<file path="src/rtl/risc16_mc_ctrl_if.sv">
// Memory request/acknowledge bundle between the RiSC-16 control FSM and the
// shared instruction/data memory.
interface risc16_mc_ctrl_if;
  // Handshake: mem_req rises with mem_we/mem_addr_sel and holds them stable
  // until the cycle where mem_ack is high; that cycle completes the access.
  logic mem_req;
  logic mem_we;
  logic mem_addr_sel;
  logic mem_ack;

  modport master (
    output mem_req,
    output mem_we,
    output mem_addr_sel,
    input  mem_ack
  );

  modport slave (
    input  mem_req,
    input  mem_we,
    input  mem_addr_sel,
    output mem_ack
  );
endinterface

</file>
<file path="src/rtl/risc16_mc_ctrl.sv">
// Multi-cycle control FSM for the RiSC-16 core: fetch/decode/exec/mem sequencing
// around one shared ALU, with a req/ack memory handshake and optional timeout.
module risc16_mc_ctrl #(
  parameter int MEM_TIMEOUT = 0,
  parameter int TO_W        = 8
) (
  input  logic                  clk,
  input  logic                  reset_n,
  input  logic                  start,
  input  logic [15:0]           ir,
  input  logic                  eq,
  risc16_mc_ctrl_if.master      mem,
  output logic                  ir_we,
  output logic [1:0]            alu_func,
  output logic                  alu_src1_sel,
  output logic [1:0]            alu_src2_sel,
  output logic                  aluout_we,
  output logic                  rf_we,
  output logic [1:0]            rf_wdata_sel,
  output logic                  pc_we,
  output logic [1:0]            pc_sel,
  output logic                  retire,
  output logic                  halted,
  output logic                  bus_err,
  output logic [2:0]            dbg_state
);

  localparam logic [2:0] S_IDLE   = 3'd0;
  localparam logic [2:0] S_FETCH  = 3'd1;
  localparam logic [2:0] S_DECODE = 3'd2;
  localparam logic [2:0] S_EXEC   = 3'd3;
  localparam logic [2:0] S_MEM    = 3'd4;
  localparam logic [2:0] S_HALT   = 3'd5;

  localparam bit              TO_EN  = (MEM_TIMEOUT != 0);
  localparam logic [TO_W-1:0] TO_LIM = TO_W'(MEM_TIMEOUT - 1);

  logic [2:0]      r_state;
  logic [2:0]      w_next;
  logic [TO_W-1:0] r_to_cnt;
  logic            r_halted;
  logic            r_bus_err;
  logic            w_req;
  logic            w_mem_we;
  logic            w_addr_sel;
  logic            w_to_hit;
  logic            w_to_err;
  logic [2:0]      w_op;
  logic            w_simm_zero;
  logic            w_unused_ir;

  assign w_op        = ir[15:13];
  assign w_simm_zero = (ir[6:0] == 7'd0);
  assign w_unused_ir = &{1'b0, ir[12:7]};
  // Count value on entry to the final permitted wait cycle of an access.
  assign w_to_hit    = TO_EN && (r_to_cnt == TO_LIM);

  always_comb begin
    w_next       = r_state;
    w_req        = 1'b0;
    w_mem_we     = 1'b0;
    w_addr_sel   = 1'b0;
    w_to_err     = 1'b0;
    ir_we        = 1'b0;
    alu_func     = 2'b00;
    alu_src1_sel = 1'b0;
    alu_src2_sel = 2'b00;
    aluout_we    = 1'b0;
    rf_we        = 1'b0;
    rf_wdata_sel = 2'b00;
    pc_we        = 1'b0;
    pc_sel       = 2'b00;
    retire       = 1'b0;
    case (r_state)
      S_IDLE: begin
        if (start) w_next = S_FETCH;
      end
      S_FETCH: begin
        w_req = 1'b1;
        if (mem.mem_ack) begin
          ir_we  = 1'b1;
          w_next = S_DECODE;
        end else if (w_to_hit) begin
          w_to_err = 1'b1;
          w_next   = S_HALT;
        end
      end
      S_DECODE: w_next = S_EXEC;
      S_EXEC: begin
        w_next = S_FETCH;
        case (w_op)
          3'b000, 3'b001, 3'b010, 3'b011: begin
            rf_we  = 1'b1;
            pc_we  = 1'b1;
            retire = 1'b1;
            if (w_op == 3'b001) alu_src2_sel = 2'b10;
            if (w_op == 3'b010) alu_func = 2'b01;
            if (w_op == 3'b011) begin
              alu_func     = 2'b10;
              alu_src2_sel = 2'b11;
            end
          end
          3'b100, 3'b101: begin
            alu_src2_sel = 2'b10;
            aluout_we    = 1'b1;
            w_next       = S_MEM;
          end
          3'b110: begin
            alu_src1_sel = 1'b1;
            alu_src2_sel = 2'b01;
            pc_we        = 1'b1;
            pc_sel       = eq ? 2'b01 : 2'b00;
            retire       = 1'b1;
          end
          default: begin
            // jalr with a non-zero immediate is the halt encoding.
            retire = 1'b1;
            if (w_simm_zero) begin
              alu_func     = 2'b11;
              rf_we        = 1'b1;
              rf_wdata_sel = 2'b10;
              pc_we        = 1'b1;
              pc_sel       = 2'b10;
            end else begin
              w_next = S_HALT;
            end
          end
        endcase
      end
      S_MEM: begin
        w_req      = 1'b1;
        w_addr_sel = 1'b1;
        w_mem_we   = (w_op == 3'b100);
        if (mem.mem_ack) begin
          rf_we        = (w_op == 3'b101);
          rf_wdata_sel = (w_op == 3'b101) ? 2'b01 : 2'b00;
          pc_we        = 1'b1;
          retire       = 1'b1;
          w_next       = S_FETCH;
        end else if (w_to_hit) begin
          w_to_err = 1'b1;
          w_next   = S_HALT;
        end
      end
      S_HALT:  w_next = S_HALT;
      default: w_next = S_IDLE;
    endcase
  end

  always_ff @(posedge clk or negedge reset_n) begin
    if (!reset_n) begin
      r_state   <= S_IDLE;
      r_to_cnt  <= '0;
      r_halted  <= 1'b0;
      r_bus_err <= 1'b0;
    end else begin
      r_state   <= w_next;
      // Any completed access or non-request cycle restarts the wait count.
      r_to_cnt  <= (w_req && !mem.mem_ack) ? r_to_cnt + 1'b1 : '0;
      r_halted  <= (w_next == S_HALT);
      r_bus_err <= r_bus_err | w_to_err;
    end
  end

  assign mem.mem_req      = w_req;
  assign mem.mem_we       = w_mem_we;
  assign mem.mem_addr_sel = w_addr_sel;
  assign halted           = r_halted;
  assign bus_err          = r_bus_err;
  assign dbg_state        = r_state;

endmodule

</file>
<file path="src/flat_wrapper.sv">
// flat-port wrapper written by rule: the top's interface ports become plain ports
module risc16_mc_ctrl_flat 
#(
  parameter int MEM_TIMEOUT = 0,
  parameter int TO_W        = 8
)
  (clk, reset_n, start, ir, eq, ir_we, alu_func, alu_src1_sel, alu_src2_sel, aluout_we, rf_we, rf_wdata_sel, pc_we, pc_sel, retire, halted, bus_err, dbg_state, mem_mem_req, mem_mem_we, mem_mem_addr_sel, mem_mem_ack);
  risc16_mc_ctrl_if mem_i ();
  input  logic clk;
  input  logic reset_n;
  input  logic start;
  input  logic [15:0] ir;
  input  logic eq;
  output logic ir_we;
  output logic [1:0] alu_func;
  output logic alu_src1_sel;
  output logic [1:0] alu_src2_sel;
  output logic aluout_we;
  output logic rf_we;
  output logic [1:0] rf_wdata_sel;
  output logic pc_we;
  output logic [1:0] pc_sel;
  output logic retire;
  output logic halted;
  output logic bus_err;
  output logic [2:0] dbg_state;
  output wire logic [$bits(mem_i.mem_req)-1:0] mem_mem_req;
  output wire logic [$bits(mem_i.mem_we)-1:0] mem_mem_we;
  output wire logic [$bits(mem_i.mem_addr_sel)-1:0] mem_mem_addr_sel;
  input wire logic [$bits(mem_i.mem_ack)-1:0] mem_mem_ack;
  assign mem_mem_req = mem_i.mem_req;
  assign mem_mem_we = mem_i.mem_we;
  assign mem_mem_addr_sel = mem_i.mem_addr_sel;
  assign mem_i.mem_ack = mem_mem_ack;
  risc16_mc_ctrl #(.MEM_TIMEOUT(MEM_TIMEOUT), .TO_W(TO_W)) u_core (.clk(clk), .reset_n(reset_n), .start(start), .ir(ir), .eq(eq), .mem(mem_i), .ir_we(ir_we), .alu_func(alu_func), .alu_src1_sel(alu_src1_sel), .alu_src2_sel(alu_src2_sel), .aluout_we(aluout_we), .rf_we(rf_we), .rf_wdata_sel(rf_wdata_sel), .pc_we(pc_we), .pc_sel(pc_sel), .retire(retire), .halted(halted), .bus_err(bus_err), .dbg_state(dbg_state));
endmodule
</file>
<file path="config.mk">
export PLATFORM = asap7
export DESIGN_NAME = risc16_mc_ctrl_flat
export DESIGN_NICKNAME = d
export VERILOG_FILES = /design/src/rtl/risc16_mc_ctrl_if.sv /design/src/rtl/risc16_mc_ctrl.sv /design/src/flat_wrapper.sv
export SDC_FILE = /design/constraint.sdc
export NUM_CORES = 1
export LEC_CHECK = 0
export ABC_AREA = 1
export BUFFER_PORTS_ARGS = -buffer_cell BUFx2_ASAP7_75t_R
export CELL_PAD_IN_SITES_DETAIL_PLACEMENT = 1
export CELL_PAD_IN_SITES_GLOBAL_PLACEMENT = 2
export CORE_MARGIN = 1
export CORE_UTILIZATION = 21
export CORNER = TC
export CTS_CLUSTER_DIAMETER = 20
export DETAILED_ROUTE_END_ITERATION = 12
export GPL_TIMING_DRIVEN = 0
export MAX_ROUTING_LAYER = M5
export PLACE_DENSITY = 0.74
export SLEW_MARGIN = 10
export SYNTH_ARGS = -nofsm -noshare
export SYNTH_HDL_FRONTEND = slang
export SYNTH_SLANG_ARGS = --single-unit
</file>
<file path="constraint.sdc">
# times in ps, capacitances in fF
create_clock -name clk -period 200 [get_ports clk]
set_input_delay 10 -clock clk [delete_from_list [all_inputs] [get_ports clk]]
set_output_delay 10 -clock clk [all_outputs]
set_load 2 [all_outputs]
</file>
==> results of run 1 <==
==> critical path, delay by kind of cell, from the launching register on <==
| family | cells | cell delay, ps |
|---|---|---|
| simple gates | 3 | 55 |
| compound gates | 1 | 22 |
| flops | 1 | 59 |
| buf+inv | 4 | 71 |
==> cells by family (layout without fill, tap and decap cells) <==
kind of cell           after synthesis  in the layout
other                                2              5
DFF                                  4              4
and+or+nand+nor                     45             45
AOI/OAI and AO/OA                    9              9
buffers and inverters               22             81
==> final cells by class <==
| type | count | area (sq um) |
|---|---|---|
| Multi-Input combinational cell | 54 | 6.52 |
| Timing Repair Buffer | 56 | 5.04 |
| Tie cell | 5 | 0.219 |
| Buffer | 4 | 0.539 |
| Sequential cell | 4 | 1.52 |
| Fill cell | 287 | 23.8 |
| Tap cell | 46 | 1.34 |
| Clock buffer | 3 | 0.219 |
| Inverter | 18 | 1.09 |
==> cells in the mapped netlist <==
library cell / count / area share, %
NOR2x2: 4 / 6.5
INVx1: 12 / 5.8
AOI21x1: 2 / 2.6
NOR3x1: 2 / 3.6
TIELOx1: 1 / 0.49
BUFx12f: 1 / 2.9
AND3x1: 3 / 2.9
INVx2: 5 / 3.2
NAND2x1: 11 / 11
AO21x1: 2 / 1.9
BUFx6f: 1 / 1.6
NOR3x2: 1 / 3.2
BUFx2: 2 / 1.6
OAI21x1: 4 / 5.2
DFFASRHQNx1: 4 / 17
AND2x2: 4 / 3.9
INVx11: 1 / 2.1
NOR2x1: 15 / 15
NAND3x1: 1 / 1.8
TIEHIx1: 1 / 0.49
OAI22x1: 1 / 1.6
NAND2x2: 4 / 6.5
==> metal layers <==
metal	track usage, %	routed length (um)	vias to the layer above
M5	2.63	16	0
M2	7.50	77	385
M1	-	-	356
M4	1.42	18	23
M6	-	0	0
M7	-	0	-
M3	8.25	119	41
==> flip-flops by register name, summed over array words and instances, names as in the netlist <==
register,count
u_core.dbg_state,3
u_core.halted,1
==> worst paths after layout <==
check                                     from                   to  slack [ps]  cells past startpoint
min in group asynchronous              reset_n  u_core.dbg_state[1]          17                      4
setup / recovery           u_core.dbg_state[2]          alu_func[0]         -53                      8
setup reg to reg           u_core.dbg_state[1]        u_core.halted         -38                      8
hold reg to reg            u_core.dbg_state[0]  u_core.dbg_state[1]         106                      4
hold / removal                     mem_mem_ack  u_core.dbg_state[1]          15                      3
max in group asynchronous              reset_n  u_core.dbg_state[0]         167                      4
==> through the flow <==
stage	utilization [%]	worst slack (ps)	power [uW]	setup TNS [ps]	area [sq um]
after global placement	32.6	-47.3	255	-386	13.1
final	41.0	-53.1	386	-804	16.5
after CTS	39.2	-53.8	355	-750	15.8
after global routing	41.0	-64.0	401	-986	16.5
after detailed placement	32.6	-47.9	258	-407	13.1
after floorplan	-	-23.3	211	-122	9.21
==> repair_timing <==
action | 4_1_cts | 5_1_grt
endpoints found under the setup margin | 20 | 22
pin swaps | 12 | 6
resized for setup | 27 | 8
hold buffers | 3 | 0
setup buffers | 13 | 6
endpoints found under the hold margin | 4 | 0
==> power groups by stage <==
stage | registers (uW) | clock network, uW | logic (uW)
6_report | 42.5 | 24.0 | 320
5_1_grt | 43.0 | 25.8 | 332
4_1_cts | 42.6 | 24.5 | 288
3_5_place_dp | 45.3 | 0 | 212
3_3_place_gp | 45.1 | 0 | 210
2_1_floorplan | 44.6 | 0 | 166
==> summary.txt, run 1 <==
Timing
  – Final Hold Fails: 0
  – Final setup margin: -53.1 ps
  – Final setup fails: 21
  – Slew @ Worst Pin: roughly 61 ps
  – Period utilization: 127%
  – Shortest period the worst path allows: around 250 ps
  – Layout Skew: ~1.1 ps
  – Fin. max-slew vios: 0
  – Fmax: 3950 MHz
  – WHS: roughly 15 ps
  – RSZ-0062 raised after global routing: yes
  – Worst slew margin: 81.0%

Power
  – Net Sw Power: approximately 180 uW
  – Peak supply drop: about 4.2 mV
  – P per Cell Area: roughly 23,000 nW/um^2
  – Switch share: a little under half
  – Comb pwr share: between 80% and 90%
  – Leakage: about 0.017 uW
  – Clock share of power: a little over 6%
  – Power Internal: roughly 210 uW
  – Sequential share of power: a little over a tenth

Detailed routing
  – Vias per cell: about 4.2
  – Iter 0 DRT Violations: 1
  – Pre-antenna DRT Iters: 2
  – DRT antenna net count: 0
  – DRC Markers: 0
  – Via count: ~800
  – Drt wl/cell: roughly 1.2 um
  – WL final: between 200 and 250 um

Floorplanning
  – Top-Level Pins: 43
  – Die Area: between 70 and 80 sq um
  – DIE HEIGHT: around 8.6 um
  – Starting density of the core: around 22%
  – Row cnt: 23
  – Core Area: approximately 40 sq um
  – Die X: between 8 and 9 um

Critical path
  – Critical path type: reg2out
  – Crit path required time: about 190 ps
  – Critical path peak fanout: 5
  – Slowest CP cell: DFFASRHQNx1
  – Crit-path cells: BUFx12, INVx11, NOR3x2, NAND2x2, INVx2, AOI21x1, NOR2x1, BUFx3
  – CP Launch Type: flip-flop
  – Crit path capture type: output pin
  – Critical Path Max Stage Delay: roughly 59 ps
  – Critical path data arrival time: around 240 ps

Logic synthesis
  – Sequential-to-total area share from yosys stat: 16.8%
  – Syn Area/Cell: 0.110 sq um
  – Cell Area, Synth: between 9 and 10 sq um
  – Synth unique cells: 22
  – Synth warn: 1
  – Main combinational cell family by area after synthesis: simple AND/OR/NAND/NOR gates
  – Synthesized instance count: 82
  – Post-synthesis compound-gate area fraction: a little under an eighth
  – Post-synthesis xor/xnor area fraction: 0%
  – Adder-cell share of the synthesized area: 0%
  – Simple-Gate Fraction of Synth Area: around 54%
  – Seq cells post-synth: 4

Status
  – Status: finished with violations
  – Violated checks: negative setup slack

Clock network
  – H-tree depth: 1
  – Clk sinks: 4
  – Clk root buf: BUFx2
  – Clock Tree Buf Depth: 2
  – Clk Latency, worst-skew pair: around 34 ps
  – Reg clk slew, reported paths: just over 9 ps
  – CTS tree: done
  – CTS buffer count: 3

Cells and area
  – Antenna diode count: 0
  – Area delta synth->final: 83.0%
  – Commonest non-fill, non-tap cells in the layout: BUFx2 (30), BUFx3 (22), NOR2x1 (12)
  – Final non-filler cell total: 190
  – Layout cell share with drive strength beyond 1: about 64%
  – Nets: around 170
  – Most common cell after layout, fill and taps aside: BUFx2

Global route
  – Largest net degree at the start of global routing: 8
  – Gr usage total: 5.27%
  – Vias in the first global route: just under 900
  – First-pass GRT wire length: around 380 um
  – GR Overflow Total: 0

Min path
  – Worst Hold Class: in2reg

Run
  – Max Cap Viol: 0

Place
  – Port buffer count: 35
  – Gpl congestion: between 0.5 and 0.6
  – HPWL Detailed: between 150 and 200 um
  – Dpl cells: 166
Power figures use the tool's default switching activity.
==> inputs of run 2 (changes only) <==
Settings changed: CORE_UTILIZATION 21 to 26, PLACE_DENSITY 0.74 to 0.85.
Clock period 200 ps to 330 ps, I/O delays scaled along.
==> run 2 against run 1 <==
Effect of this change: the run now ends clean; worst hold slack worse by 8.6 ps; sequential share of layout area up 2.2 points; clock power down 40%; combinational power fell by 60%; global-route usage is 0.052 points higher; count of clock-buffer cells in the layout unchanged; die area shrank 15%; critical path type unchanged; critical endpoint is now rf_we.
==> summary.txt, run 2 (synthesis gave the netlist of run 1 again) <==
Status
  – Status: finished clean

Detailed routing
  – DRC Markers: 0
  – DRT antenna net count: 0
  – Via count: ~740
  – WL final: ~190 um
  – Iter 0 DRT Violations: 10
  – Pre-antenna DRT Iters: 2
  – Drt wl/cell: between 1 and 1.5 um
  – Vias per cell: approximately 4.4

Place
  – Port buffer count: 35
  – Placed Instance Area: approximately 13 sq um
  – HPWL Detailed: between 150 and 200 um
  – Gpl congestion: 0.550

Clock network
  – Clk sinks: 4
  – CTS tree: done
  – Post-CTS Resized: 0
  – CTS buffer count: 3
  – Clk root buf: BUFx2
  – Reg clk slew, reported paths: slightly above 9 ps
  – Number of buffers inserted by hold repair at cts: 2
  – Clock Tree Buf Depth: 2
  – Clk Latency, worst-skew pair: 34 ps
  – Postcts setup bufs: 0
  – H-tree depth: 1

Cells and area
  – Most common cell after layout, fill and taps aside: BUFx2
  – Commonest non-fill, non-tap cells in the layout: BUFx2 (42), NOR2x1 (15), INVx1 (12)
  – Area delta synth->final: 47.4%
  – Nets: about 150
  – Antenna diode count: 0
  – Max FFs per register: 3
  – Layout cell share with drive strength beyond 1: around half
  – Finished Cell Area: 13.3 sq um

Critical path
  – CP Launch Type: flip-flop
  – Crit path capture type: output pin
  – CP bufs+invs: 2
  – Cell family with most CP delay: flip-flops
  – Critical path data arrival time: 271 ps
  – Slowest CP cell: DFFASRHQNx1
  – Critical Path Max Stage Delay: ~84 ps
  – Critical path type: reg2out
  – Crit-path cells: NOR3x2, NAND2x2, INVx2, AOI21x1, OAI21x1, BUFx2
  – Critical path peak fanout: 8
  – Crit path required time: 314 ps

Floorplanning
  – Top-Level Pins: 43
  – Die Area: between 60 and 70 sq um
  – Die X: about 7.9 um
  – Row cnt: 21
  – DIE HEIGHT: about 7.9 um
  – Starting density of the core: between 20% and 30%
  – Core Area: approximately 33 sq um

Timing
  – Shortest period the worst path allows: 287 ps
  – Fmax: around 3500 MHz
  – Final setup fails: 0
  – Fin. max-slew vios: 0
  – WHS: roughly 6.5 ps
  – Layout Skew: ~1.1 ps
  – Setup TNS: 0 ps
  – Period utilization: ~87%
  – RSZ-0062 raised after global routing: no
  – Worst slew margin: 77.2%
  – Slew @ Worst Pin: roughly 73 ps
  – Final Hold Fails: 0

Run
  – Max Cap Viol: 0

Min path
  – Worst Hold Class: in2async

Power
  – Peak supply drop: 5.06 mV
  – Leakage: 0.0115 uW
  – P per Cell Area: around 13,000 nW/um^2

Global route
  – Vias in the first global route: 844
  – First-pass GRT wire length: approximately 320 um
  – Largest net degree at the start of global routing: 9
  – GR Overflow Total: 0
  – Gr usage total: ~5.3%
run 2: changes by cell type in the layout (fill, tap and decap cells not counted), sizes merged:
cell  previous run  this run
BUF             63        44
run 2: metal layers:
layer,wire length [um],global-route usage [%]
M7,0,-
M4,19,1.39
M3,92,9.10
M6,0,-
M2,61,6.79
M5,17,2.59
run 2: metrics by stage:
step                      instances  power (uW)  setup WS (ps)  utilization [%]
after detailed placement        162         156           76.9             39.1
after CTS                       167         171           39.3             40.2
after global placement          162         154           79.0             39.1
final                           167         168           42.8             40.2
after global routing            167         176           28.7             40.2
after floorplan                  85         128            106                -
run 2: final timing paths:
check                                     from                   to  slack [ps]  cells past startpoint
setup / recovery           u_core.dbg_state[1]                rf_we          43                      6
hold / removal                         reset_n  u_core.dbg_state[1]           7                      3
setup reg to reg           u_core.dbg_state[1]        u_core.halted         103                      7
hold reg to reg            u_core.dbg_state[1]  u_core.dbg_state[1]          81                      1
max in group asynchronous              reset_n  u_core.dbg_state[2]         308                      3
min in group clk                   mem_mem_ack  u_core.dbg_state[1]          20                      3
run 2: cell type report:
class / instances / area [sq um]
Buffer: 4 / 0.554
Sequential cell: 4 / 1.52
Inverter: 18 / 1.01
Multi-Input combinational cell: 54 / 5.85
Timing Repair Buffer: 37 / 2.70
Fill cell: 241 / 19.8
Tie cell: 5 / 0.219
Tap cell: 42 / 1.22
Clock buffer: 3 / 0.219
run 2: where the power goes:
group / internal [uW] / switching [uW] / leakage [uW]
logic: 51.7 / 75.1 / 0.0106
registers: 20.8 / 6.37 / 0.000634
clock network: 9.12 / 5.24 / 0.000205
run 2: worst min-delay path: cells and delay by family:
kind / cells / cell delay (ps)
buf+inv: 3 / 50
==> inputs of run 3 (changes only) <==
Settings changed: REMOVE_ABC_BUFFERS set to 1.
==> run 3 against run 2 <==
Effect of this change: die area unchanged; global-route usage about the same; clock power about the same; flip-flop and latch count unchanged; non-clock buffer count down 4; worst hold slack worse by 0.63 ps; first-iteration DRC count down 60%; via count down 4.9%; cell area down 4.2%; largest cell class unchanged; largest power group unchanged.
==> summary.txt, run 3 (synthesis gave the netlist of run 1 again) <==
Status
  – Status: finished clean

Timing
  – Fmax: 3250 MHz
  – Slew @ Worst Pin: around 120 ps
  – Fin. max-slew vios: 0
  – Period utilization: between 90% and 100%
  – Final Hold Fails: 0
  – RSZ-0062 raised after global routing: no
  – Setup TNS: 0 ps
  – Final setup margin: 22.0 ps
  – Shortest period the worst path allows: 308 ps
  – Layout Skew: roughly 1.2 ps
  – Final setup fails: 0
  – Worst slew margin: a little over three fifths

Floorplanning
  – Core Area: about 33 sq um
  – DIE HEIGHT: slightly below 8 um
  – Row cnt: 21
  – Starting density of the core: between 20% and 30%
  – Die X: around 7.9 um
  – Die Area: between 60 and 70 sq um
  – Top-Level Pins: between 40 and 50

Cells and area
  – Antenna diode count: 0
  – Nets: between 100 and 150
  – Final core utilization: around two fifths
  – Area delta synth->final: 41.3%
  – Fill count: 250
  – Layout cell share with drive strength beyond 1: approximately half
  – Final non-filler cell total: roughly 160
  – FF/Latch Area: around 1.5 sq um
  – Commonest non-fill, non-tap cells in the layout: BUFx2 (40), NOR2x1 (15), INVx1 (12)
  – Area of the multi-input gates: 5.85 sq um
  – Most common cell after layout, fill and taps aside: BUFx2
  – Max FFs per register: 3

Global route
  – Largest net degree at the start of global routing: 9
  – First-pass GRT wire length: roughly 330 um
  – Vias in the first global route: around 790
  – GR Overflow Total: 0
  – Gr usage total: between 5 and 6%

Place
  – Pre-CTS setup slack: between 50 and 60 ps
  – HPWL Detailed: 175 um
  – Port buffer count: 35
  – Dpl cells: roughly 160
  – Gpl congestion: about 0.53

Clock network
  – CTS tree: done
  – Postcts setup bufs: 0
  – Clock Tree Buf Depth: 2
  – Clk Latency, worst-skew pair: ~33 ps
  – Clk root buf: BUFx2
  – Reg clk slew, reported paths: about 9.2 ps
  – Clk sinks: 4
  – Post-CTS Resized: 0
  – CTS buffer count: 3
  – H-tree depth: 1

Detailed routing
  – Pre-antenna DRT Iters: 2
  – Via count: roughly 700
  – WL final: ~180 um
  – Drt wl/cell: between 1 and 1.5 um
  – DRC Markers: 0
  – DRT antenna net count: 0
  – Iter 0 DRT Violations: 4
  – Vias per cell: 4.31

Critical path
  – Reg2reg start: u_core.dbg_state[2]
  – FF-to-FF setup slack: around 86 ps
  – CP bufs+invs: 3
  – Critical path data arrival time: 291 ps
  – Worst path depth: 7
  – Reg2reg end: u_core.halted
  – Crit-path cells: INVx11, NOR3x2, NAND2x2, INVx2, AOI21x1, OAI21x1, BUFx2
  – Slowest CP cell: DFFASRHQNx1
  – Critical path type: reg2out
  – Critical path peak fanout: 8
  – Crit path required time: 314 ps
  – CP Launch Type: flip-flop
  – FF-to-FF path depth: 6
  – Cell family with most CP delay: flip-flops
  – Critical Path Max Stage Delay: 105 ps
  – Crit path capture type: output pin

Power
  – Leakage: slightly above 0.01 uW
  – Peak supply drop: 6.54 mV
  – P per Cell Area: around 12,000 nW/um^2

Run
  – Max Cap Viol: 0

Min path
  – Worst Hold Class: in2async
run 3: changes by cell type in the layout (fill, tap and decap cells not counted):
cell	delta
BUFx2	-2
BUFx6f	-1
BUFx12f	-1
run 3: area by class of cell:
cell class	instances	share of cell area, %
Multi-Input combinational cell	54	45.9
Inverter	18	7.90
Clock buffer	3	1.72
Timing Repair Buffer	37	21.2
Tie cell	5	1.72
Sequential cell	4	11.9
Tap cell	42	9.62
run 3: tightest hold or removal path, stage by stage:
cell and delay (ps):
BUFx2 13, BUFx2 16, BUFx2 21
run 3: through the flow:
step | power, uW | area (sq um) | hold WS (ps)
finish | 157 | 12.7 | 5.91
global route | 165 | 12.7 | 5.78
CTS | 159 | 12.7 | 6.03
detailed placement | 145 | 12.4 | 11.4
global placement | 143 | 12.4 | 11.1
floorplan | 117 | 8.59 | -4.66
run 3: worst max-delay path by stage:
stage | from | end
6_report | u_core.dbg_state[2] | rf_we
5_1_grt | u_core.dbg_state[2] | rf_we
4_1_cts | u_core.dbg_state[2] | rf_we
3_5_place_dp | u_core.dbg_state[2] | rf_we
3_3_place_gp | u_core.dbg_state[2] | rf_we
2_1_floorplan | u_core.dbg_state[2] | alu_func[0]
run 3: what timing repair did:
item | CTS | global route
setup endpoints to repair | 0 | 0
endpoints found under the hold margin | 4 | 0
hold buffers | 2 | 0
run 3: layer usage:
layer	wire [um]	part of all wire (%)	global-route usage, %	vias to the layer above
M1	-	-	-	311
M2	62	34	7.70	330
M3	77	42	7.55	43
M4	25	14	2.15	19
M5	18	9.8	2.67	0
M6	0	0	-	0
M7	0	0	-	-
run 3: power by group:
part | switching (uW) | internal [uW]
Sequential | 17.6 | 20.9
Clock | 5.05 | 9.12
Combinational | 61.6 | 42.7
Total | 84.3 | 72.7
